`src/rtl/circle_points_stream.sv`:
```
// Midpoint-circle generator with 8-way symmetry. Streams points over a
// valid/ready handshake and can optionally drop duplicates within a group.
`default_nettype none

module circle_points_stream #(
  parameter int WIDTH = 32,
  parameter int DEDUP = 0
) (
  input  logic             _clock,
  input  logic             _reset_n,
  input  logic             _start,
  input  logic [WIDTH-1:0] s_x,
  input  logic [WIDTH-1:0] s_y,
  input  logic [WIDTH-1:0] radius,
  input  logic             _ready,
  output logic             _valid,
  output logic [WIDTH-1:0] _out0,
  output logic [WIDTH-1:0] _out1,
  output logic             _busy,
  output logic             _done
);

  localparam int DW = WIDTH + 4;

  localparam logic [1:0] S_IDLE = 2'd0;
  localparam logic [1:0] S_EMIT = 2'd1;
  localparam logic [1:0] S_STEP = 2'd2;
  localparam logic [1:0] S_DONE = 2'd3;

  logic [1:0]       state_q, state_d;
  logic [WIDTH-1:0] cx_q, cx_d, cy_q, cy_d;
  logic [WIDTH-1:0] x_q, x_d, y_q, y_d;
  logic [DW-1:0]    d_q, d_d;
  logic [2:0]       k_q, k_d;

  logic [WIDTH-1:0] px [8];
  logic [WIDTH-1:0] py [8];
  logic             dup;
  logic             adv;
  logic [DW-1:0]    xe, ye, re;

  assign xe = {{4{x_q[WIDTH-1]}}, x_q};
  assign ye = {{4{y_q[WIDTH-1]}}, y_q};
  assign re = {{4{radius[WIDTH-1]}}, radius};

  // The eight symmetric points of the current (x, y), in emission order.
  always_comb begin
    px[0] = cx_q + x_q;  py[0] = cy_q + y_q;
    px[1] = cx_q + x_q;  py[1] = cy_q - y_q;
    px[2] = cx_q - x_q;  py[2] = cy_q + y_q;
    px[3] = cx_q - x_q;  py[3] = cy_q - y_q;
    px[4] = cx_q + y_q;  py[4] = cy_q + x_q;
    px[5] = cx_q + y_q;  py[5] = cy_q - x_q;
    px[6] = cx_q - y_q;  py[6] = cy_q + x_q;
    px[7] = cx_q - y_q;  py[7] = cy_q - x_q;
  end

  always_comb begin
    dup = 1'b0;
    if (DEDUP != 0) begin
      for (int j = 0; j < 7; j++) begin
        if ((3'(j) < k_q) && (px[j] == px[k_q]) && (py[j] == py[k_q])) dup = 1'b1;
      end
    end
  end

  always_ff @(posedge _clock or negedge _reset_n) begin
    if (!_reset_n) begin
      state_q <= S_IDLE;
      cx_q    <= '0;
      cy_q    <= '0;
      x_q     <= '0;
      y_q     <= '0;
      d_q     <= '0;
      k_q     <= '0;
    end else begin
      state_q <= state_d;
      cx_q    <= cx_d;
      cy_q    <= cy_d;
      x_q     <= x_d;
      y_q     <= y_d;
      d_q     <= d_d;
      k_q     <= k_d;
    end
  end

  always_comb begin
    state_d = state_q;
    cx_d    = cx_q;
    cy_d    = cy_q;
    x_d     = x_q;
    y_d     = y_q;
    d_d     = d_q;
    k_d     = k_q;
    case (state_q)
      S_IDLE, S_DONE: begin
        if (_start) begin
          state_d = S_EMIT;
          cx_d    = s_x;
          cy_d    = s_y;
          x_d     = '0;
          y_d     = radius;
          d_d     = DW'(3) - (re << 1);
          k_d     = '0;
        end
      end
      S_EMIT: begin
        if (adv) begin
          if (k_q == 3'd7) state_d = ($signed(y_q) >= $signed(x_q)) ? S_STEP : S_DONE;
          else             k_d     = k_q + 3'd1;
        end
      end
      S_STEP: begin
        x_d = x_q + WIDTH'(1);
        // (x+1)-(y-1) folds to x-y+2 on the pre-step values.
        if ($signed(d_q) > 0) begin
          y_d = y_q - WIDTH'(1);
          d_d = d_q + ((xe - ye + DW'(2)) << 2) + DW'(10);
        end else begin
          d_d = d_q + ((xe + DW'(1)) << 2) + DW'(6);
        end
        k_d     = '0;
        state_d = S_EMIT;
      end
      default: state_d = S_IDLE;
    endcase
  end

  always_comb begin
    _valid = (state_q == S_EMIT) && !dup;
    adv    = (state_q == S_EMIT) && (dup || _ready);
    _out0  = (state_q == S_EMIT) ? px[k_q] : '0;
    _out1  = (state_q == S_EMIT) ? py[k_q] : '0;
    _busy  = (state_q == S_EMIT) || (state_q == S_STEP);
    _done  = (state_q == S_DONE);
  end

endmodule

`default_nettype wire

```
`config.mk`:
```
export PLATFORM = ihp-sg13g2
export DESIGN_NAME = circle_points_stream
export DESIGN_NICKNAME = d
export VERILOG_FILES = /design/src/rtl/circle_points_stream.sv
export SDC_FILE = /design/constraint.sdc
export NUM_CORES = 1
export LEC_CHECK = 0
export ABC_AREA = 1
export BUFFER_PORTS_ARGS = -buffer_cell sg13g2_buf_2
export CAP_MARGIN = 40
export CORE_UTILIZATION = 50
export CTS_CLUSTER_SIZE = 8
export DETAILED_ROUTE_END_ITERATION = 8
export PLACE_DENSITY = 0.7
export SETUP_SLACK_MARGIN = 0.5
export SLEW_MARGIN = 40
export SYNTH_ARGS = -nofsm -noshare
export SYNTH_HDL_FRONTEND = slang
export SYNTH_SLANG_ARGS = --single-unit
export TNS_END_PERCENT = 30
```
`constraint.sdc`:
```
create_clock -name _clock -period 3.9 [get_ports _clock]
set_clock_uncertainty 0.2 [all_clocks]
set_input_delay 0.39 -clock _clock [delete_from_list [all_inputs] [get_ports _clock]]
set_output_delay 0.39 -clock _clock [all_outputs]
set_load 0.005 [all_outputs]
```
`ihp-sg13g2_excerpts/config.mk`:
```
# Some lines of ihp-sg13g2/config.mk
# A value set with ?= is a default, which the design's own settings replace.
export DONT_USE_CELLS += \
sg13g2_lgcp_1 \
sg13g2_sighold \
sg13g2_slgcp_1 \
sg13g2_dfrbp_2
export MIN_ROUTING_LAYER    ?= Metal2
export MAX_ROUTING_LAYER    ?= Metal5
```
`ihp-sg13g2_excerpts/tech.lef`:
```
# Some lines of ihp-sg13g2/lef/sg13g2_tech.lef
LAYER Metal1
  TYPE ROUTING ;
  DIRECTION HORIZONTAL ;
  PITCH 0.42 ;
  WIDTH 0.16 ;
END Metal1
LAYER Metal2
  TYPE ROUTING ;
  DIRECTION VERTICAL ;
  PITCH 0.48 ;
  WIDTH 0.20 ;
END Metal2
LAYER Metal3
  TYPE ROUTING ;
  DIRECTION HORIZONTAL ;
  PITCH 0.42 ;
  WIDTH 0.20 ;
END Metal3
LAYER Metal4
  TYPE ROUTING ;
  DIRECTION VERTICAL ;
  PITCH 0.48 ;
  WIDTH 0.20 ;
END Metal4
LAYER Metal5
  TYPE ROUTING ;
  DIRECTION HORIZONTAL ;
  PITCH 0.42 ;
  WIDTH 0.20 ;
END Metal5
# Some lines of ihp-sg13g2/lef/sg13g2_stdcell.lef
SITE CoreSite
  CLASS CORE ;
  SIZE 0.48 BY 3.78 ;
END CoreSite
```
`ihp-sg13g2_excerpts/setRC.tcl`:
```
# Some lines of ihp-sg13g2/setRC.tcl
# kohm/um and pF/um, for estimates until the routed wires are extracted.
set_layer_rc -layer Metal2 -resistance 2.53519E-03 -capacitance 1.69121E-04
set_layer_rc -layer Metal3 -resistance 1.54329E-03 -capacitance 1.82832E-04
set_layer_rc -layer Metal4 -resistance 6.31424E-04 -capacitance 1.66454E-04
set_layer_rc -layer Metal5 -resistance 6.84051E-04 -capacitance 8.57431E-05
set_wire_rc -signal -resistance 2.07259E-03 -capacitance 1.73072E-04
set_wire_rc -clock -resistance 2.48603E-03 -capacitance 1.44812E-04
```
`ihp-sg13g2_excerpts/cells.lib`:
```
/* An excerpt, not the whole library; the values are those that the flow read. It holds, for a
   selection of cell families, the type with the most total area after synthesis of the first run.
   Some cells of the worst setup path after layout of the first run are included. Delay tables are
   given for some arcs of that path. Of an arc's conditions, only those that set its delay on the
   path are kept. Further tables are examples, with their first few index points only. Everything
   else is left out. */
/* ihp-sg13g2/lib/sg13g2_stdcell_typ_1p20V_25C.lib */
library (sg13g2_stdcell_typ_1p20V_25C) {
  delay_model : table_lookup;
  capacitive_load_unit (1,pf);
  leakage_power_unit : "1pW";
  time_unit : "1ns";
  voltage_unit : "1V";
  nom_temperature : 25;
  nom_voltage : 1.2;
  operating_conditions (sg13g2_stdcell_typ_1p20V_25C) {
    process : 1;
    temperature : 25;
    voltage : 1.2;
  }
  lu_table_template (TIMING_DELAY_7x7ds1) {
    variable_1 : input_net_transition;
    variable_2 : total_output_net_capacitance;
  }
  power_lut_template (passive_POWER_7x1ds1) {
    variable_1 : input_transition_time;
  }
  cell (sg13g2_a21oi_1) {
    area : 9.072;
    cell_leakage_power : 114.477;
    pin (Y) {
      direction : "output";
      function : "!((A1*A2)+B1)";
      max_capacitance : 0.3;
    }
    pin (A1) {
      direction : "input";
      capacitance : 0.00301392;
      rise_capacitance : 0.00298592;
      fall_capacitance : 0.00304192;
    }
    pin (A2) {
      direction : "input";
      capacitance : 0.00304949;
      rise_capacitance : 0.00309582;
      fall_capacitance : 0.00300316;
    }
    pin (B1) {
      direction : "input";
      capacitance : 0.00287829;
      rise_capacitance : 0.0029488;
      fall_capacitance : 0.00280779;
    }
  }
  cell (sg13g2_a221oi_1) {
    area : 14.5152;
    pin (Y) {
      direction : "output";
      function : "!((A1*A2)+(B1*B2)+C1)";
      max_capacitance : 0.3;
      timing () {
        related_pin : "A1";
        timing_sense : negative_unate;
        timing_type : combinational;
        when : "(A2 * B1 * !B2 * !C1)";
        cell_rise (TIMING_DELAY_7x7ds1) {
          index_1 ("0.0186, 0.0966, 0.174, 0.3294, 0.6408, 1.263, 2.5074");
          index_2 ("0.001, 0.0234, 0.039, 0.0648, 0.108, 0.18, 0.3");
          values ( \
            "0.10679, 0.30735, 0.444921, 0.671691, 1.05128, 1.68375, 2.7378", \
            "0.135137, 0.3378, 0.475713, 0.703604, 1.08316, 1.71695, 2.77014", \
            "0.154811, 0.360753, 0.498959, 0.72667, 1.1073, 1.73988, 2.79421", \
            "0.183059, 0.401952, 0.541986, 0.770378, 1.15091, 1.784, 2.83895", \
            "0.219355, 0.471195, 0.61993, 0.854234, 1.2376, 1.87153, 2.92674", \
            "0.256057, 0.574737, 0.74316, 0.998888, 1.39894, 2.04265, 3.09675", \
            "0.29415, 0.717137, 0.92849, 1.22462, 1.67253, 2.3567, 3.43885" \
          );
        }
      }
    }
    pin (A1) {
      direction : "input";
      capacitance : 0.00296655;
      rise_capacitance : 0.00294125;
      fall_capacitance : 0.00299185;
    }
    pin (A2) {
      direction : "input";
      capacitance : 0.00300247;
      rise_capacitance : 0.00305076;
      fall_capacitance : 0.00295419;
    }
    pin (B1) {
      direction : "input";
      capacitance : 0.00292453;
      rise_capacitance : 0.00291621;
      fall_capacitance : 0.00293285;
    }
    pin (B2) {
      direction : "input";
      capacitance : 0.00302059;
      rise_capacitance : 0.00308525;
      fall_capacitance : 0.00295594;
    }
    pin (C1) {
      direction : "input";
      capacitance : 0.0028559;
      rise_capacitance : 0.00293337;
      fall_capacitance : 0.00277843;
    }
  }
  cell (sg13g2_dfrbpq_1) {
    area : 48.9888;
    cell_leakage_power : 510.516;
    pin (Q) {
      direction : "output";
      function : "IQ";
      max_capacitance : 0.3;
    }
    pin (CLK) {
      direction : "input";
      capacitance : 0.00276968;
      rise_capacitance : 0.00296935;
      fall_capacitance : 0.00253673;
      internal_power () {
        rise_power (passive_POWER_7x1ds1) {
          index_1 ("0.0186, 0.0966");
          values ( \
            "0.0110468, 0.0106605" \
          );
        }
      }
    }
    pin (D) {
      direction : "input";
      capacitance : 0.00141962;
      rise_capacitance : 0.00140953;
      fall_capacitance : 0.00142972;
    }
    pin (RESET_B) {
      direction : "input";
      capacitance : 0.00508666;
      rise_capacitance : 0.00509659;
      fall_capacitance : 0.00507838;
    }
    ff (IQ,IQN) {
      clear : "RESET_B'";
      clocked_on : "CLK";
      next_state : "D";
    }
  }
  cell (sg13g2_dfrbpq_2) {
    area : 50.8032;
    pin (Q) {
      direction : "output";
      function : "IQ";
      max_capacitance : 0.6;
      timing () {
        related_pin : "CLK";
        timing_sense : non_unate;
        timing_type : rising_edge;
        cell_rise (TIMING_DELAY_7x7ds1) {
          index_1 ("0.0186, 0.0966, 0.174, 0.3294, 0.6408, 1.263, 2.5074");
          index_2 ("0.001, 0.0468, 0.078, 0.1296, 0.216, 0.36, 0.6");
          values ( \
            "0.167479, 0.239245, 0.282804, 0.354412, 0.474129, 0.673521, 1.006", \
            "0.205028, 0.276785, 0.320311, 0.392013, 0.511729, 0.711206, 1.04357", \
            "0.230715, 0.302456, 0.345941, 0.417511, 0.537241, 0.736556, 1.0695", \
            "0.269105, 0.340814, 0.384362, 0.455974, 0.575667, 0.774967, 1.10725", \
            "0.3243, 0.396061, 0.439583, 0.511148, 0.630938, 0.830225, 1.16242", \
            "0.400433, 0.47233, 0.515871, 0.587529, 0.707205, 0.906748, 1.23883", \
            "0.502744, 0.575123, 0.618683, 0.690349, 0.810033, 1.00941, 1.34157" \
          );
        }
      }
    }
    pin (CLK) {
      direction : "input";
      capacitance : 0.00277906;
      rise_capacitance : 0.00297907;
      fall_capacitance : 0.00254571;
    }
    pin (D) {
      direction : "input";
      capacitance : 0.00142328;
      rise_capacitance : 0.00141333;
      fall_capacitance : 0.00143324;
    }
    pin (RESET_B) {
      direction : "input";
      capacitance : 0.00513072;
      rise_capacitance : 0.00514108;
      fall_capacitance : 0.00512209;
    }
    ff (IQ,IQN) {
      clear : "RESET_B'";
      clocked_on : "CLK";
      next_state : "D";
    }
  }
  cell (sg13g2_nand2_1) {
    area : 7.2576;
    cell_leakage_power : 81.2456;
    pin (Y) {
      direction : "output";
      function : "!(A*B)";
      max_capacitance : 0.3;
    }
    pin (A) {
      direction : "input";
      capacitance : 0.00288593;
      rise_capacitance : 0.00292764;
      fall_capacitance : 0.00284422;
    }
    pin (B) {
      direction : "input";
      capacitance : 0.00297812;
      rise_capacitance : 0.00309603;
      fall_capacitance : 0.0028602;
    }
  }
  cell (sg13g2_nor2_1) {
    area : 7.2576;
    cell_leakage_power : 82.9235;
    pin (Y) {
      direction : "output";
      function : "!(A+B)";
      max_capacitance : 0.3;
    }
    pin (A) {
      direction : "input";
      capacitance : 0.00304068;
      rise_capacitance : 0.00301218;
      fall_capacitance : 0.00306918;
    }
    pin (B) {
      direction : "input";
      capacitance : 0.00291906;
      rise_capacitance : 0.00299277;
      fall_capacitance : 0.00284534;
    }
  }
  cell (sg13g2_o21ai_1) {
    area : 9.072;
    cell_leakage_power : 126.64;
    pin (Y) {
      direction : "output";
      function : "!((A1+A2)*B1)";
      max_capacitance : 0.3;
    }
    pin (A1) {
      direction : "input";
      capacitance : 0.00337155;
      rise_capacitance : 0.00346418;
      fall_capacitance : 0.00327892;
    }
    pin (A2) {
      direction : "input";
      capacitance : 0.0033406;
      rise_capacitance : 0.00352754;
      fall_capacitance : 0.00315366;
    }
    pin (B1) {
      direction : "input";
      capacitance : 0.00320963;
      rise_capacitance : 0.00329962;
      fall_capacitance : 0.00311964;
    }
  }
}
```
== Word level (Yosys, flattened, before mapping) ==
Index checks and enable logic that the tools add are counted.

* Bits in registers: 169
* Latch bits: 0
* RAM bits: 0
* Bits in read-only memories: 0
* Input bits: 100
* Output and inout port bits: 67
* Word-level logic and storage cells: 74
* Memories kept: 0

* $add $sub $neg: 19
* Multipliers: 0
* Divide/modulo/power cells: 0
* Magnitude comparators: 3
* Equal/unequal tests: 9
* Shifts and indexed selects: 0
* Multiplexer cells: 25
* Bitwise operators: 1
* Reductions and logical operators: 10

{| class="wikitable"
|+ Operator list
! kind !! count
|-
| 32-bit two-way mux || 9
|-
| 32-bit binary-select mux with 3-bit select || 2
|-
| 32-bit adder || 4
|-
| 32-bit one-hot mux with 2 select lines || 2
|-
| 32-bit subtractor || 4
|-
| 36-bit adder || 2
|-
| 36-bit two-way mux || 2
|-
| 36-bit one-hot mux with 2 select lines || 1
|-
| 36-bit by 3-bit adder with 36-bit output (second input constant) || 1
|-
| 36-bit by 4-bit adder with 36-bit output (second input constant) || 1
|-
| 36-bit by 1-bit greater-than comparator with 1-bit output (second input constant) || 1
|-
| 33-bit by 3-bit adder with 34-bit output (second input constant) || 1
|-
| 3-bit by 33-bit subtractor with 34-bit output (first input constant) || 1
|-
| 32-bit by 2-bit adder with 33-bit output (second input constant) || 1
|-
| 32-bit by 32-bit subtractor with 33-bit output || 1
|-
| 32-bit by 1-bit adder with 32-bit output (second input constant) || 1
|-
| 32-bit >= comparator || 1
|-
| 32-bit by 1-bit subtractor with 32-bit output (second input constant) || 1
|-
| 2-bit != test (second input constant) || 5
|-
| 3-bit two-way mux || 3
|-
| 3-bit one-hot mux with 3 select lines || 1
|-
| 3-bit AND reduction || 3
|-
| 2-bit two-way mux || 3
|-
| 2-bit one-hot mux with 3 select lines || 1
|-
| 13 further kinds || 15
|}

== Longest topological paths before layout ==
Gate-level depths: netlist of the first run.

* Depth in word-level cells: 6
* Depth in mapped cells: 54

== Worst setup path before layout of the first run ==
Ideal clock, no wire load.

* Path type: flip-flop to flip-flop
* Start point: register y_q[2]
* End point: register y_q[31]
* Setup time: 127 ps
* Arrival: 3485 ps
* Required time: 3573 ps
* Setup slack: 88 ps
* Cell stages (with the launch flop): 54
* Path buffers: 2
* Cells stage by stage: dfrbpq_1 buf_8 buf_16 nor3_2 and2_1 inv_2 nor2_1 inv_4 nor3_2 nand2_2 nor2_1 inv_1 nor2_2 inv_1 nor2_1 inv_1 nor2_2 inv_1 (+18 left out) nor3_1 inv_2 nor2_2 inv_4 nor2_1 inv_2 nor2_1 inv_4 nor2_1 inv_1 nor2_2 inv_4 nor2_1 inv_4 nor3_2 a21oi_1 o21ai_1 a22oi_1

* Word-level cells in the longest chain between the ends: 3

{| class="wikitable"
|+ RTL lines
! what !! RTL line !! text
|-
| from (decl) || 32 || <nowiki>logic [WIDTH-1:0] x_q, x_d, y_q, y_d;</nowiki>
|-
| from (signal assigned) || 81 || <nowiki>y_q <= y_d;</nowiki>
|-
| 32-bit by 1-bit subtractor with 32-bit output || 117 || <nowiki>y_d = y_q - WIDTH'(1);</nowiki>
|-
| 32-bit two-way mux || 116 || <nowiki>if ($signed(d_q) > 0) begin</nowiki>
|-
| 32-bit one-hot mux with 2 select lines || 95 || <nowiki>case (state_q)</nowiki>
|}

Every way passes these cells. The select of a mux whose other input is x is not followed.
A chain may end at the register's enable or synchronous reset.

== Final worst setup path of the first run ==
* Start point: register cx_q[1]
* End point: output _out0[9]

* Word-level cells in the longest chain between the ends: 5

{| class="wikitable"
|+ RTL lines
! what !! RTL line !! text
|-
| from (decl) || 31 || <nowiki>logic [WIDTH-1:0] cx_q, cx_d, cy_q, cy_d;</nowiki>
|-
| from (signal assigned) || 70 || <nowiki>cx_q <= '0;</nowiki>
|-
| from (signal assigned) || 78 || <nowiki>cx_q <= cx_d;</nowiki>
|-
| 32-bit subtractor, or another cell as far along || 54, 55 ||
|-
| 32-bit binary-select mux with 3-bit select * || 132 || <nowiki>_out0 = (state_q == S_EMIT) ? px[k_q] : '0;</nowiki>
|-
| 32-bit two-way mux (implied by the code) * (2 in a row) || 132 ||
|-
| 32-bit two-way mux * || 132 ||
|-
| to (decl) || 17 || <nowiki>output logic [WIDTH-1:0] _out0,</nowiki>
|}

Mark *: on every way between the ends. The rest lies on a longest branch, timed or not. The select of a mux whose other input is x is not followed.

== Cells and area after synthesis of the first run, for the excerpt's cell types ==
{| class="wikitable"
|+ Cells by type
! cell !! count !! area of all instances (um^2)
|-
| dfrbpq_1 || 169 || 8279.1
|-
| nor2_1 || 731 || 5305.3
|-
| nand2_1 || 690 || 5007.7
|-
| a21oi_1 || 499 || 4526.9
|-
| o21ai_1 || 416 || 3774.0
|-
| a221oi_1 || 18 || 261.3
|-
| other types (32) || 1839 || 17328.7
|-
| all cells || 4362 || 44483.0
|}

== Worst setup path after layout of the first run, arc by arc ==
Loads are pin plus wire capacitance. Wire resistance can move a delay away from a plain table lookup.

* Path type: flip-flop to output port
* Launch clock arrival: 0.3108 ns

{| class="wikitable"
|+ Arc by arc
! cell !! timing arc !! transitions !! input wire delay (ns) !! input transition (ns) !! load (pF) !! cell delay (ns)
|-
| dfrbpq_2 || CLK -> Q || rise -> rise || 0.0000 || 0.0226 || 0.0331 || 0.2182
|-
| buf_1 || A -> X || rise -> rise || 0.0021 || 0.0780 || 0.0175 || 0.1230
|-
| nand2_2 || B -> Y || rise -> fall || 0.0011 || 0.0798 || 0.0196 || 0.0960
|-
| buf_1 || A -> X || fall -> fall || 0.0011 || 0.0728 || 0.0062 || 0.0884
|-
| nand2_2 || A -> Y || fall -> rise || 0.0005 || 0.0301 || 0.0146 || 0.0433
|-
| a21oi_2 || A2 -> Y || rise -> fall || 0.0014 || 0.0474 || 0.0145 || 0.0805
|-
| o21ai_1 || A1 -> Y || fall -> rise || 0.0009 || 0.0664 || 0.0182 || 0.2054
|-
| nand2_1 || B -> Y || rise -> fall || 0.0013 || 0.2081 || 0.0115 || 0.1383
|-
| o21ai_1 || B1 -> Y || fall -> rise || 0.0008 || 0.0972 || 0.0157 || 0.1130
|-
| nand2_1 || B -> Y || rise -> fall || 0.0018 || 0.1865 || 0.0092 || 0.1209
|-
| o21ai_1 || B1 -> Y || fall -> rise || 0.0003 || 0.0805 || 0.0101 || 0.0826
|-
| nand2b_1 || B -> Y || rise -> fall || 0.0009 || 0.1439 || 0.0042 || 0.0868
|-
| (+22 left out) || -- || -- || -- || -- || -- || --
|-
| buf_1 || A -> X || rise -> rise || 0.0016 || 0.0521 || 0.0299 || 0.1453
|-
| buf_1 || A -> X || rise -> rise || 0.0050 || 0.1284 || 0.0141 || 0.1294
|-
| buf_1 || A -> X || rise -> rise || 0.0021 || 0.0673 || 0.0117 || 0.1014
|-
| buf_1 || A -> X || rise -> rise || 0.0014 || 0.0569 || 0.0073 || 0.0842
|-
| buf_1 || A -> X || rise -> rise || 0.0007 || 0.0396 || 0.0070 || 0.0762
|-
| buf_1 || A -> X || rise -> rise || 0.0005 || 0.0381 || 0.0068 || 0.0749
|-
| buf_1 || A -> X || rise -> rise || 0.0006 || 0.0371 || 0.0046 || 0.0682
|-
| buf_1 || A -> X || rise -> rise || 0.0003 || 0.0290 || 0.0060 || 0.0686
|-
| a21oi_1 || A1 -> Y || rise -> fall || 0.0006 || 0.0338 || 0.0074 || 0.0728
|-
| xnor2_1 || B -> Y || fall -> fall || 0.0006 || 0.0789 || 0.0057 || 0.1162
|-
| a221oi_1 || A1 -> Y || fall -> rise || 0.0004 || 0.0653 || 0.0114 || 0.2169
|-
| buf_2 || A -> X || rise -> rise || 0.0007 || 0.2048 || 0.0068 || 0.1339
|}

* Arrival: 5.3974 ns
* Required time: 3.3100 ns
* Setup slack: -2.0874 ns

==> results by stage, run 1 <==
Worst setup path:
- The flop-to-flop setup slack is -360 ps.
- The slowest stage of the critical path is the dfrbpq_2 cell.
- The length in cells of the worst reg-to-reg path is between 40 and 50.
- The critical path required time is 3310 ps.
- STA classifies the critical path startpoint as a register.
- The class of the most critical setup path is register to output port.
- The worst register-to-register path ends at d_q[32].
- The sort of element at the end of the critical path is an output port.
- The largest stage delay on the critical path is 220 ps.
- The worst register-to-register path begins at x_q[1].
- The timing endpoint of the critical path is _out0[9].
- Of all nets on the critical path, the largest fanout is 4.
- The most frequent cell on the critical path is buf_1.
- The launching instance or port of the critical path is cx_q[1].
- The data arrival at the endpoint of the critical path is 5400 ps.

Hold path:
- The class of the tightest hold or removal check is input pin to register.
- The worst hold path passes through 3 cells.

Synth:
- The register bit total from synthesis is 169.
- The cell area after synthesis is 44,500 um^2.
- The dominant cell type by area after synthesis is dfrbpq_1.
- For this run, the number of Yosys warnings is 1.
- The most used flip-flop cell after synthesis is dfrbpq_1.
- Of the post-synthesis cell area, the dominant cell type holds 18.6%.
- Ranked by total cell area, the synthesized netlist is headed by dfrbpq_1 (19%), nor2_1 (12%), nand2_1 (11%).
- Synthesis produced a netlist whose cell count is 4,362.
- Synthesis produced a netlist with a net count of 4,462.
- The per-instance average area after synthesis is 10.2 um^2.
- The share of synthesized area occupied by flip-flops and latches is 18.6%.
- The number of distinct standard cells referenced by the synthesized netlist is 38.

Timing:
- The slew at the pin closest to its max-slew limit is between 600 and 700 ps.
- The number of failing hold endpoints at the final stage is 0.
- Counting I/O delays and the setup requirement, the final critical path takes ~6000 ps.
- The worst max-slew margin expressed relative to the limit is around 73%.
- The max-slew violation total from the final report is 0.
- The max-fanout violation count is 1.
- Derived from the worst setup path, the maximum achievable clock frequency is 167 MHz.
- Setup repair after global routing could not meet its margin everywhere.
- Setup violations remaining at the end of the flow were counted as 59.
- The accumulated negative setup slack is -51,840 ps.
- Setup slack on the critical path of the routed design comes to -2090 ps.
- In the finished design, the share of the clock period the worst path needs comes to 154%.

Placed design:
- The post-detailed-placement half-perimeter wirelength is between 100,000 and 150,000 um.
- The last weighted congestion value of the routability-driven placer is 0.509.
- During placement, the flow inserted port buffers numbering 166.
- At the placement stage, the worst setup path has a slack of -438 ps.
- Once placement completed, the tool counted placed cells totaling 5,165.

CTS:
- The clock sink count is about 170.
- The clock passes through at most 3 buffers.
- Clock latency on the worst-skew pair, taken at its later pin, is between 300 and 400 ps.
- The clock-pin slew of the registers on the worst-case setup and hold paths is 30 ps.
- The clock tree from TritonCTS is built.
- The number of buffers created by CTS is 49.
- The buffer type at the clock tree root is buf_16.
- The clock tree synthesis step divided the H-tree into 5 levels.

Detailed routing:
- For this run, the detailed router's first-pass iteration total came to 9.
- The number of DRC markers after the initial detailed-route iteration is 4,793.
- For this run, design rule violations remaining after detail routing come to approximately 130.
- The count of nets left with antenna violations once routing finished came out at 0.
- The Metal2 routed wirelength after detailed routing is 66,400 um.
- The total Metal4 wirelength after detailed routing is approximately 33,000 um.
- The detailed router placed 38,041 vias in this run.
- The wire length after detailed routing is 168,000 um.
- After detailed routing, the number of vias per cell comes to approximately 6.5.
- The total Metal3 wirelength after detailed routing is 63,700 um.
- The wire length per cell is 28.6 um.

Floorplan:
- The floorplan die width is approximately 330 um.
- After floorplanning, the core was divided into 78 placement rows.
- The floorplan die height is between 300 and 400 um.
- For this configuration, the core starts out at a cell density of 50.7%.
- The die area is 111,000 um^2.
- Tap insertion was completed with 0 tapcells.
- The floorplan step defined a core boundary enclosing 87,700 um^2.
- The number of placed I/O pins is 167.

Global routing:
- The via count of the first global-routing pass is between 30,000 and 40,000.
- The first global-routing pass estimated 215,000 um of wire.
- The overall routing resource usage is 16.4%.
- The leftover overflow at the end of global routing is 0.
- The number of antenna violations at the first check in global routing is 0.
- The largest net degree at the start of global routing is 17.

Final layout:
- The layout overhead on the synthesized area is 31.7%.
- The final core utilization is ~67%.
- The final non-filler cell total is 5,883.
- After the last flow step, the layout net total stands at 5,976.
- The repair_antennas step left the layout with diodes totalling 0.
- The fraction of layout instances using a drive strength above 1 is around 16%.
- Counting the fill cells in the layout gives between 4,000 and 5,000.

Run status:
- The checks that failed: DRC, fanout limit, setup timing.
- The run finished, with violations left.

Power and ir drop:
- The power density over the cells is 401 nW/um^2.
- After layout, the design draws a total of 23,500 uW.
- The worst IR drop on VDD is around 14 mV.
- For this design the static power due to leakage is 2.22 uW.

Job:
- The count of max-cap constraint violations is 0.
layout by cell type, fill, tap and decap left out, drive strengths merged, types with 29 or more instances in the layout:
cell and count:
a21oi 501, nand2b 94, and2 39, nor2b 34, nand3b 29, nand3 263
inv 641, buf 1768, nor2 779, nand2 774, dfrbpq 169, o21ai 416
nor3 48, xnor2 191
logic make-up (layout without fill, tap and decap cells):
kind of cell / Yosys count / after routing / share of synthesized area, %
simple gates: 2100 / 2100 / 38.1
compound gates: 970 / 970 / 20.2
buf+inv: 891 / 2412 / 15.3
xor+xnor: 216 / 216 / 7.05
flops: 169 / 169 / 18.6
mux: 16 / 16 / 0.653
how the worst min path moves through the flow:
stage | slack [ps] | startpoint | end
after detailed placement | 90 | d_q[0] | d_q[0]
after global routing | 6 | s_x[7] | cx_q[7]
after floorplan | 70 | d_q[0] | d_q[0]
final | 10 | s_x[7] | cx_q[7]
after CTS | 20 | s_x[5] | cx_q[5]
after global placement | 80 | d_q[0] | d_q[0]
Yosys cell counts (7+ instances only):
| master | instances |
|---|---|
| xor2_1 | 25 |
| nand3b_1 | 29 |
| or2_1 | 9 |
| nor4_1 | 7 |
| buf_2 | 23 |
| a221oi_1 | 18 |
| nor2_2 | 48 |
| buf_8 | 31 |
| nand2_2 | 84 |
| nand2_1 | 690 |
| and2_1 | 39 |
| nand2b_1 | 91 |
| nor3_1 | 41 |
| inv_4 | 12 |
| o21ai_1 | 416 |
| xnor2_1 | 191 |
| nor2b_1 | 32 |
| nor2_1 | 731 |
| nor3_2 | 7 |
| nand4_1 | 17 |
| buf_1 | 175 |
| inv_1 | 585 |
| buf_4 | 10 |
| mux2_1 | 16 |
| buf_16 | 19 |
| inv_2 | 34 |
| nand3_1 | 263 |
| a21oi_1 | 499 |
| dfrbpq_1 | 169 |
| a22oi_1 | 17 |
| a21o_1 | 18 |
cell type report:
cell class                      count  area (um^2)  share of cell area, %
Timing Repair Buffer             1722        13800                   23.5
Clock inverter                      9         49.0                 0.0836
Clock buffer                       49         2220                   3.79
Sequential cell                   169         8300                   14.2
Inverter                          632         3630                   6.21
Multi-Input combinational cell   3302        30600                   52.2
metal layers:
| layer | global-route usage [%] | vias up | share of wire [%] |
|---|---|---|---|
| Metal2 | 37.9 | 16440 | 39 |
| Metal4 | 4.79 | 1036 | 20 |
| Metal5 | 0.0277 | - | 3.2 |
| Metal3 | 24.9 | 3580 | 38 |
| Metal1 | - | 16985 | - |
state kept, by name, summed over array words and instances (netlist names):
| name | cells |
|---|---|
| cy_q | 32 |
| state_q | 2 |
| x_q | 32 |
| k_q | 3 |
| y_q | 32 |
| d_q | 36 |
| cx_q | 32 |
power by group:
group	switching [uW]	internal, uW
Combinational	10200	6780
Clock	804	1830
Sequential	658	3280
critical path: cells and delay by family, from the launching register on:
family          cells  cell delay [ps]
flops               1              220
simple gates        6              670
xor+xnor            1              120
buf+inv            28             2630
compound gates     10             1370
through the flow:
| step | hold WS (ps) | instance area (um^2) |
|---|---|---|
| 6_report | 14.0 | 58600 |
| 5_1_grt | 5.51 | 58600 |
| 4_1_cts | 15.6 | 55900 |
| 3_5_place_dp | 88.7 | 49500 |
| 3_3_place_gp | 82.7 | 49500 |
| 2_1_floorplan | 66.5 | 44600 |
repair_timing:
| action | 4_1_cts | 5_1_grt |
|---|---|---|
| endpoints found under the setup margin | 64 | 92 |
| gates resized for setup | 161 | 340 |
| hold buffers | 0 | 3 |
| endpoints found under the hold margin | 0 | 3 |
| pin swaps | 87 | 149 |
| setup buffers | 485 | 172 |
No activity file was read; power rests on OpenSTA's default activity.
==> run 2, diff against run 1 <==
Settings changed: ABC_AREA 1 to 0, PLACE_DENSITY 0.7 to 0.69.
==> run 2 against run 1 <==
Register-to-register slack lost 1200 ps. Sequential share of layout area is 2.0 points lower. Critical path depth grew 16. First-iteration DRC count decreased by 17%. The flow finishes with violations (fanout limit, setup timing). Fmax grew 3.9%. Cell area is 17% higher. Non-clock buffer count grew 283. Sequential cell count unchanged. Via count is 9.8% higher. Core utilization is 2.6 points lower. Die area rose by 19%. Cell count rose by 9.0%.
==> results by stage, run 2 <==
Placed design:
- The last weighted congestion value of the routability-driven placer is 0.523 (+2.7%).
- The cell area after placement came to 61,800 um^2 (+25%).
- The port buffer count is 166 (unchanged).
- The post-detailed-placement half-perimeter wirelength is 132,000 um (+31%).

Run status:
- The flow ran to the end, but the final reports show violations.
- The checks that failed: fanout limit, setup timing.

Final layout:
- The layout overhead on the synthesized area is 26.7%.
- The number of flip-flops in the largest register is 36 (unchanged).
- The top cell types in the final layout, fill and taps aside, are buf_1 (1,489), o21ai_1 (597), nand2_1 (548).
- The final-stage net count is 6,505 (+8.9%).
- The register name with the most flops is d_q.
- The finished layout cell area was 68,400 um^2 (+17%).
- The fraction of layout instances using a drive strength above 1 is 10.4% (-5.5 points).
- Leaving out fill and tap cells, the most frequent cell in the layout is buf_1.
- The count of antenna diodes in the layout was 0 (unchanged).

Detailed routing:
- The number of DRC markers after the initial detailed-route iteration is 3,963 (-17%).
- The number of remaining DRC errors is 0 (-100%).
- The wire length per cell is 26.6 um (-7.1%).
- The total Metal3 wirelength after detailed routing is 71,500 um (+12%).
- The post-detailed-route via-to-cell ratio was 6.51 (+0.70%).
- The post-route antenna net violation count is 0 (unchanged).
- The Metal2 routed wirelength after detailed routing came to 77,500 um (+17%).
- The first-pass iteration count of the detailed router was 5 (-4).
- The wire length after detailed routing is 170,000 um (+1.3%).
- The via total after detailed routing was 41,753 (+9.8%).
- The total Metal4 wirelength after detailed routing is 20,900 um (-37%).

CTS:
- The clock-pin slew of the registers on the worst-case setup and hold paths is 20 ps (about the same).
- The number of levels in the clock H-tree is 5 (unchanged).
- The clock sink count was 169 (unchanged).
- The number of buffers created by CTS is 49 (unchanged).
- The maximum number of buffers from clock root to sink came to 3 (unchanged).
- The clock latency of the later-clocked register in the worst-skew pair was 320 ps (-40 ps).
- The buffer type at the clock tree root is buf_16.
- TritonCTS built the clock tree.

Floorplan:
- The count of standard-cell rows was 86 (+10%).
- The area of the placeable core is 107,000 um^2 (+21%).
- The starting density of the core is 50.6% (-0.053 points).
- The floorplan die width came to 364 um (+9.1%).
- The die area was 132,000 um^2 (+19%).
- The number of placed I/O pins came to 167 (unchanged).
- The count of inserted tapcells is 0 (unchanged).
- The floorplan die height is 364 um (+9.1%).

Synth:
- The area share of the largest cell type after synthesis is 15.3% (-3.3 points).
- The net count after synthesis is 5,069 (+14%).
- The number of distinct standard cells referenced by the synthesized netlist is 36 (-5.3%).
- The most used flip-flop cell after synthesis is dfrbpq_1.
- The share of synthesized area occupied by flip-flops and latches was 15.3% (-3.3 points).
- The dominant cell type by area after synthesis is dfrbpq_1.
- The cell area after synthesis is 54,000 um^2 (+21%).
- Ranked by instance count, the synthesized netlist is headed by o21ai_1 (597), nand2_1 (559), nor2_1 (531).
- The count of synthesis-stage warnings from yosys came to 1 (unchanged).
- Ranked by total cell area, the synthesized netlist is headed by dfrbpq_1 (15%), xnor2_1 (11%), o21ai_1 (10%).
- The number of instances in the synthesized netlist is 4,969 (+14%).
- Yosys instantiated no cell more often than o21ai_1.
- The per-instance average area after synthesis is 10.9 um^2 (+6.5%).
- The register bit total from synthesis is 169 (unchanged).

Timing:
- The max-slew violation total from the final report is 0 (unchanged).
- Setup repair after global routing could not meet its margin everywhere.
- The count of final setup violators is 58 (-1.7%).
- The final critical path time including I/O delays and setup was 5760 ps (-226 ps).
- The final worst setup slack was -1860 ps (+226 ps).
- The worst max-slew margin expressed relative to the limit was 78.2% (+4.9 points).
- The number of failing hold endpoints at the final stage is 0 (unchanged).
- The post-route clock period utilization is 148% (-5.8 points).
- The slew at the pin closest to its max-slew limit is 547 ps (-123 ps).
- The maximum frequency from static timing analysis is 174 MHz (+3.9%).
- The max-fanout violation count is 1 (unchanged).

Worst setup path:
- The launching instance or port of the critical path is y_q[1].
- The data arrival at the endpoint of the critical path is 5170 ps (-230 ps).
- The most frequent cell on the critical path is buf_2.
- The worst register-to-register path begins at y_q[1].
- The cell with the largest stage delay on the worst path is dfrbpq_2.
- The class of the most critical setup path is register to output port.
- The most critical setup path has its endpoint at _out0[2].
- The length in cells of the worst reg-to-reg path is 51 (+16%).
- The flop-to-flop setup slack is -1600 ps (-1240 ps).
- The worst reg2reg path endpoint is d_q[22].
- The worst setup path is captured at an output port.
- The worst setup path is launched from a register.
- The largest stage delay on the critical path is 190 ps (-30 ps).
- The critical path required time is 3310 ps (about the same).
- The biggest fanout along the worst timing path is 3 (-1).

Global routing:
- The wire length of the first global-routing pass is 253,000 um (+18%).
- The via count of the first global-routing pass is 37,377 (+17%).
- The number of antenna violations at the first check in global routing is 0 (unchanged).
- The largest net degree at the start of global routing was 17 (unchanged).
- The leftover overflow at the end of global routing is 0 (unchanged).
- The overall routing resource usage came to 16.0% (-0.44 points).

Job:
- The count of max-cap constraint violations came to 0 (unchanged).

Hold path:
- The class of the tightest hold or removal check is input pin to register.
run 2: layout make-up:
type	count	area, um^2
inverters	195	1070
multi-input cells	3985	40000
clock buffers	49	2220
clock inverters	9	49.0
fillers	5992	38200
repair buffers	2005	16700
flip-flops and latches	169	8300
run 2: cell families after synthesis:
group                     share of synthesized area, %
xor gates and xnor gates                          12.7
and+or+nand+nor                                   33.0
DFF                                               15.3
AOI/OAI and AO/OA                                 24.9
muxes                                             2.46
buffers and inverters                             11.7
run 2: per-stage QoR:
stage	worst slack [ps]	TNS, ps	cells	util [%]	hold slack [ps]
detailed placement	-1330	-22880	5995	57.9	97.1
CTS	-1610	-35560	6314	62.9	0.632
global placement	-1160	-18420	5995	57.9	72.0
floorplan	-570	-3450	4969	-	62.6
global route	-2090	-75170	6412	64.2	0.962
finish	-1860	-57070	6412	64.2	67.7
run 2: how the worst min path moves through the flow:
stage / startpoint / endpoint / slack (ps) / depth (start not counted)
6_report: s_y[15] / cy_q[15] / 70 / 2
5_1_grt: s_y[15] / cy_q[15] / 1 / 2
4_1_cts: s_y[0] / cy_q[0] / 0.6 / 2
3_5_place_dp: d_q[0] / d_q[0] / 100 / 1
3_3_place_gp: d_q[0] / d_q[0] / 70 / 1
2_1_floorplan: d_q[0] / d_q[0] / 60 / 1
run 2: critical path: cells and delay by family, from the launching register on:
family / cells / cell delay (ps)
AO/OA/AOI/OAI: 4 / 420
XOR/XNOR: 2 / 260
buffers and inverters: 53 / 3860
flip-flops: 1 / 190
AND/OR/NAND/NOR: 2 / 150
run 2: what timing repair did:
item	4_1_cts	5_1_grt
endpoints found under the setup margin	73	79
cloned	0	0
hold buffers	44	10
setup buffers	217	88
resized for setup	140	110
endpoints found under the hold margin	44	10
pin swaps	119	122
run 2: layer usage:
metal	GRT usage (%)	vias up	part of all wire (%)
Metal4	1.78	60	12
Metal3	24.4	2898	42
Metal1	-	19796	-
Metal2	39.4	18999	45
Metal5	0.00517	-	0.26
Power of run 2 is not shown: default switching activity piles up to over one toggle a cycle in this logic, so the estimate is an artifact.
==> run 3, diff against run 2 <==
Settings changed: PLACE_DENSITY 0.69 to 0.67, SETUP_SLACK_MARGIN 0.5 to 0.05.
Clock period 3.9 ns to 7.4 ns, I/O delays scaled along.
==> run 3 against run 2 <==
The run ends with fanout limit unresolved. Non-clock buffer count down 1407. Register-to-register slack better by 2800 ps. Critical path depth is 34 lower. Via count fell by 17%. Worst setup slack improved by 2700 ps. First-iteration DRC count down 33%. Sequential share of layout area increased by 2.7 points. Sequential cell count stayed put. Core utilization decreased by 12 points. Critical endpoint is now _out1[31].
==> results by stage, run 3 (synthesized netlist as in run 2, its figures left out) <==
CTS:
- The buffer type at the clock tree root is buf_16.
- The number of buffers created by CTS came to 49 (unchanged).
- The clock latency of the later-clocked register in the worst-skew pair is 360 ps (+40 ps).
- The number of levels in the clock H-tree came to 5 (unchanged).
- The post-CTS repair timing setup buffer count was 0 (-100%).
- The clock-pin slew of the registers on the worst-case setup and hold paths came to 20 ps (about the same).
- The clock tree from TritonCTS is built.
- The post-cts gate resize count is 0 (-100%).
- The count of hold-fix buffers inserted at cts is 0 (-100%).
- The clock sink count is 169 (unchanged).
- The maximum number of buffers from clock root to sink is 3 (unchanged).

Run status:
- The checks that failed: fanout limit.
- The run finished, with violations left.

Floorplan:
- The starting density of the core is 50.6% (unchanged).
- The floorplan die height is 364 um (unchanged).
- The count of inserted tapcells is 0 (unchanged).
- The die area is 132,000 um^2 (unchanged).
- The area of the placeable core is 107,000 um^2 (unchanged).
- The count of standard-cell rows is 86 (unchanged).
- The floorplan die width is 364 um (unchanged).
- The number of placed I/O pins is 167 (unchanged).

Detailed routing:
- The total Metal4 wirelength after detailed routing came to 11,200 um (-46%).
- The Metal2 routed wirelength after detailed routing is 69,800 um (-9.9%).
- The number of remaining DRC errors is 0 (unchanged).
- The post-detailed-route via-to-cell ratio is 6.92 (+6.2%).
- The wire length per cell is 29.4 um (+11%).
- The number of DRC markers after the initial detailed-route iteration was 2,664 (-33%).
- The first-pass iteration count of the detailed router came to 5 (unchanged).
- The total Metal3 wirelength after detailed routing is 65,900 um (-7.8%).
- The via total after detailed routing is 34,613 (-17%).
- The wire length after detailed routing came to 147,000 um (-14%).
- The post-route antenna net violation count came to 0 (unchanged).

Worst setup path:
- The data arrival at the endpoint of the critical path is 5600 ps (+430 ps).
- The class of the most critical setup path is register to output port.
- The flop-to-flop setup slack is 1200 ps (+2800 ps).
- The critical path required time was 6460 ps (+3150 ps).
- In this run the critical register-to-register path is captured at d_q[34].
- The worst setup path is launched from a register.
- The biggest fanout along the worst timing path came to 7 (+4).
- The sort of element at the end of the critical path is an output port.
- The length in cells of the worst reg-to-reg path is 27 (-47%).
- The startpoint of the worst register-to-register path is y_q[3].

Placed design:
- The post-detailed-placement half-perimeter wirelength came to 120,000 um (-9.4%).
- The last weighted congestion value of the routability-driven placer is 0.511 (-2.4%).
- The instance count after placement with tap cells included is 4,947 (-17%).
- The port buffer count is 166 (unchanged).

Final layout:
- The number of flip-flops in the largest register is 36 (unchanged).
- The number of fill cells in the layout is 6,704 (+12%).
- The final core utilization is 52.2% (-12 points).
- More flip-flops sit in one register than any other, and that register is d_q.
- The count of antenna diodes in the layout was 0 (unchanged).
- The final-stage net count came to 5,098 (-22%).
- The fraction of layout instances using a drive strength above 1 came to 4.82% (-5.6 points).
- The most common cell after layout, fill and taps aside is o21ai_1.
- The layout overhead on the synthesized area is 3.16%.
- The top cell types in the final layout, fill and taps aside, are o21ai_1 (597), nand2_1 (559), nor2_1 (531).
- The final non-filler cell total is 5,005 (-22%).

Hold path:
- The cell count of the worst hold path is 1 (-1).
- The startpoint identified for the worst hold timing path is d_q[0].
- The class of the tightest hold or removal check is register to register.
- The hold-critical path endpoint is d_q[0].

Timing:
- The max-slew violation total from the final report is 0 (unchanged).
- Setup repair after global routing left no endpoint under its margin.
- Timing would allow up to 153 MHz.
- The count of final setup violators came to 0 (-100%).
- The max-fanout violation count is 1 (unchanged).
- The post-route worst hold slack was 85.2 ps (+17.5 ps).
- The number of failing hold endpoints at the final stage is 0 (unchanged).
- For the finished layout, the period the worst path requires is ~6500 ps.
- The final critical path takes up between 80% and 90% of the cycle.
- The slew at the pin closest to its max-slew limit is 635 ps (+87.5 ps).
- The worst max-slew margin expressed relative to the limit is 74.7% (-3.5 points).
- The accumulated negative setup slack is 0 ps (+57,070 ps).

Global routing:
- The largest net degree at the start of global routing was 17 (unchanged).
- The wire length of the first global-routing pass is 223,000 um (-12%).
- The overall routing resource usage is 14.1% (-1.9 points).
- The number of antenna violations at the first check in global routing is 0 (unchanged).
- The via count of the first global-routing pass was 32,447 (-13%).
- The leftover overflow at the end of global routing was 0 (unchanged).

Job:
- The count of max-cap constraint violations is 0 (unchanged).
## run 3: cell types whose count changed in the layout (fill, tap and decap cells not counted), sizes merged
cell / delta
buf: -1353
dlygate4sd3: -54
## run 3: cell type report
cell class / count / area (um^2) / area share (%)
multi-input cells: 3985 / 39400 / 70.8
flip-flops and latches: 169 / 8280 / 14.9
repair buffers: 598 / 4640 / 8.34
clock buffers: 49 / 2220 / 3.99
inverters: 195 / 1070 / 1.92
clock inverters: 9 / 49.0 / 0.0880
## run 3: worst max path at each step
stage | from | endpoint | slack, ps | cells after the start
after floorplan | y_q[1] | _out1[28] | 2830 | 30
after global placement | y_q[0] | _out1[31] | 1320 | 26
after detailed placement | y_q[0] | _out1[31] | 1260 | 26
after CTS | y_q[0] | _out1[31] | 860 | 26
after global routing | y_q[3] | _out1[31] | 60 | 27
final | y_q[3] | _out1[31] | 860 | 27
## run 3: critical path: stages, from the launching register on
cell	delay (ps)
dfrbpq_1	250
buf_1	150
buf_1	130
inv_1	130
nor2_1	110
a221oi_1	190
nor3_1	300
a21oi_1	100
or3_1	210
a221oi_1	420
nor4_1	170
nor4_1	280
a22oi_1	230
a22oi_1	140
nor4_2	120
a221oi_1	170
nor4_2	120
a221oi_1	360
nor3_1	110
o21ai_1	280
a21o_1	190
nand4_1	150
a21oi_1	110
nor3_1	60
o21ai_1	140
xnor2_1	90
o21ai_1	320
buf_2	180
## run 3: routing by layer
layer / vias to the layer above / global-route usage [%] / part of all wire, %
Metal1: 16955 / - / -
Metal4: 27 / 1.15 / 7.6
Metal2: 16119 / 33.7 / 47
Metal3: 1512 / 22.7 / 45
Metal5: - / 0.00776 / 0.17
## run 3: stage by stage
step | area (um^2) | setup WS (ps)
CTS | 55700 | 859
global placement | 53400 | 1320
floorplan | 54000 | 2830
global route | 55700 | 61.3
detailed placement | 53400 | 1260
finish | 55700 | 858
Power of run 3 is left out for the same reason.
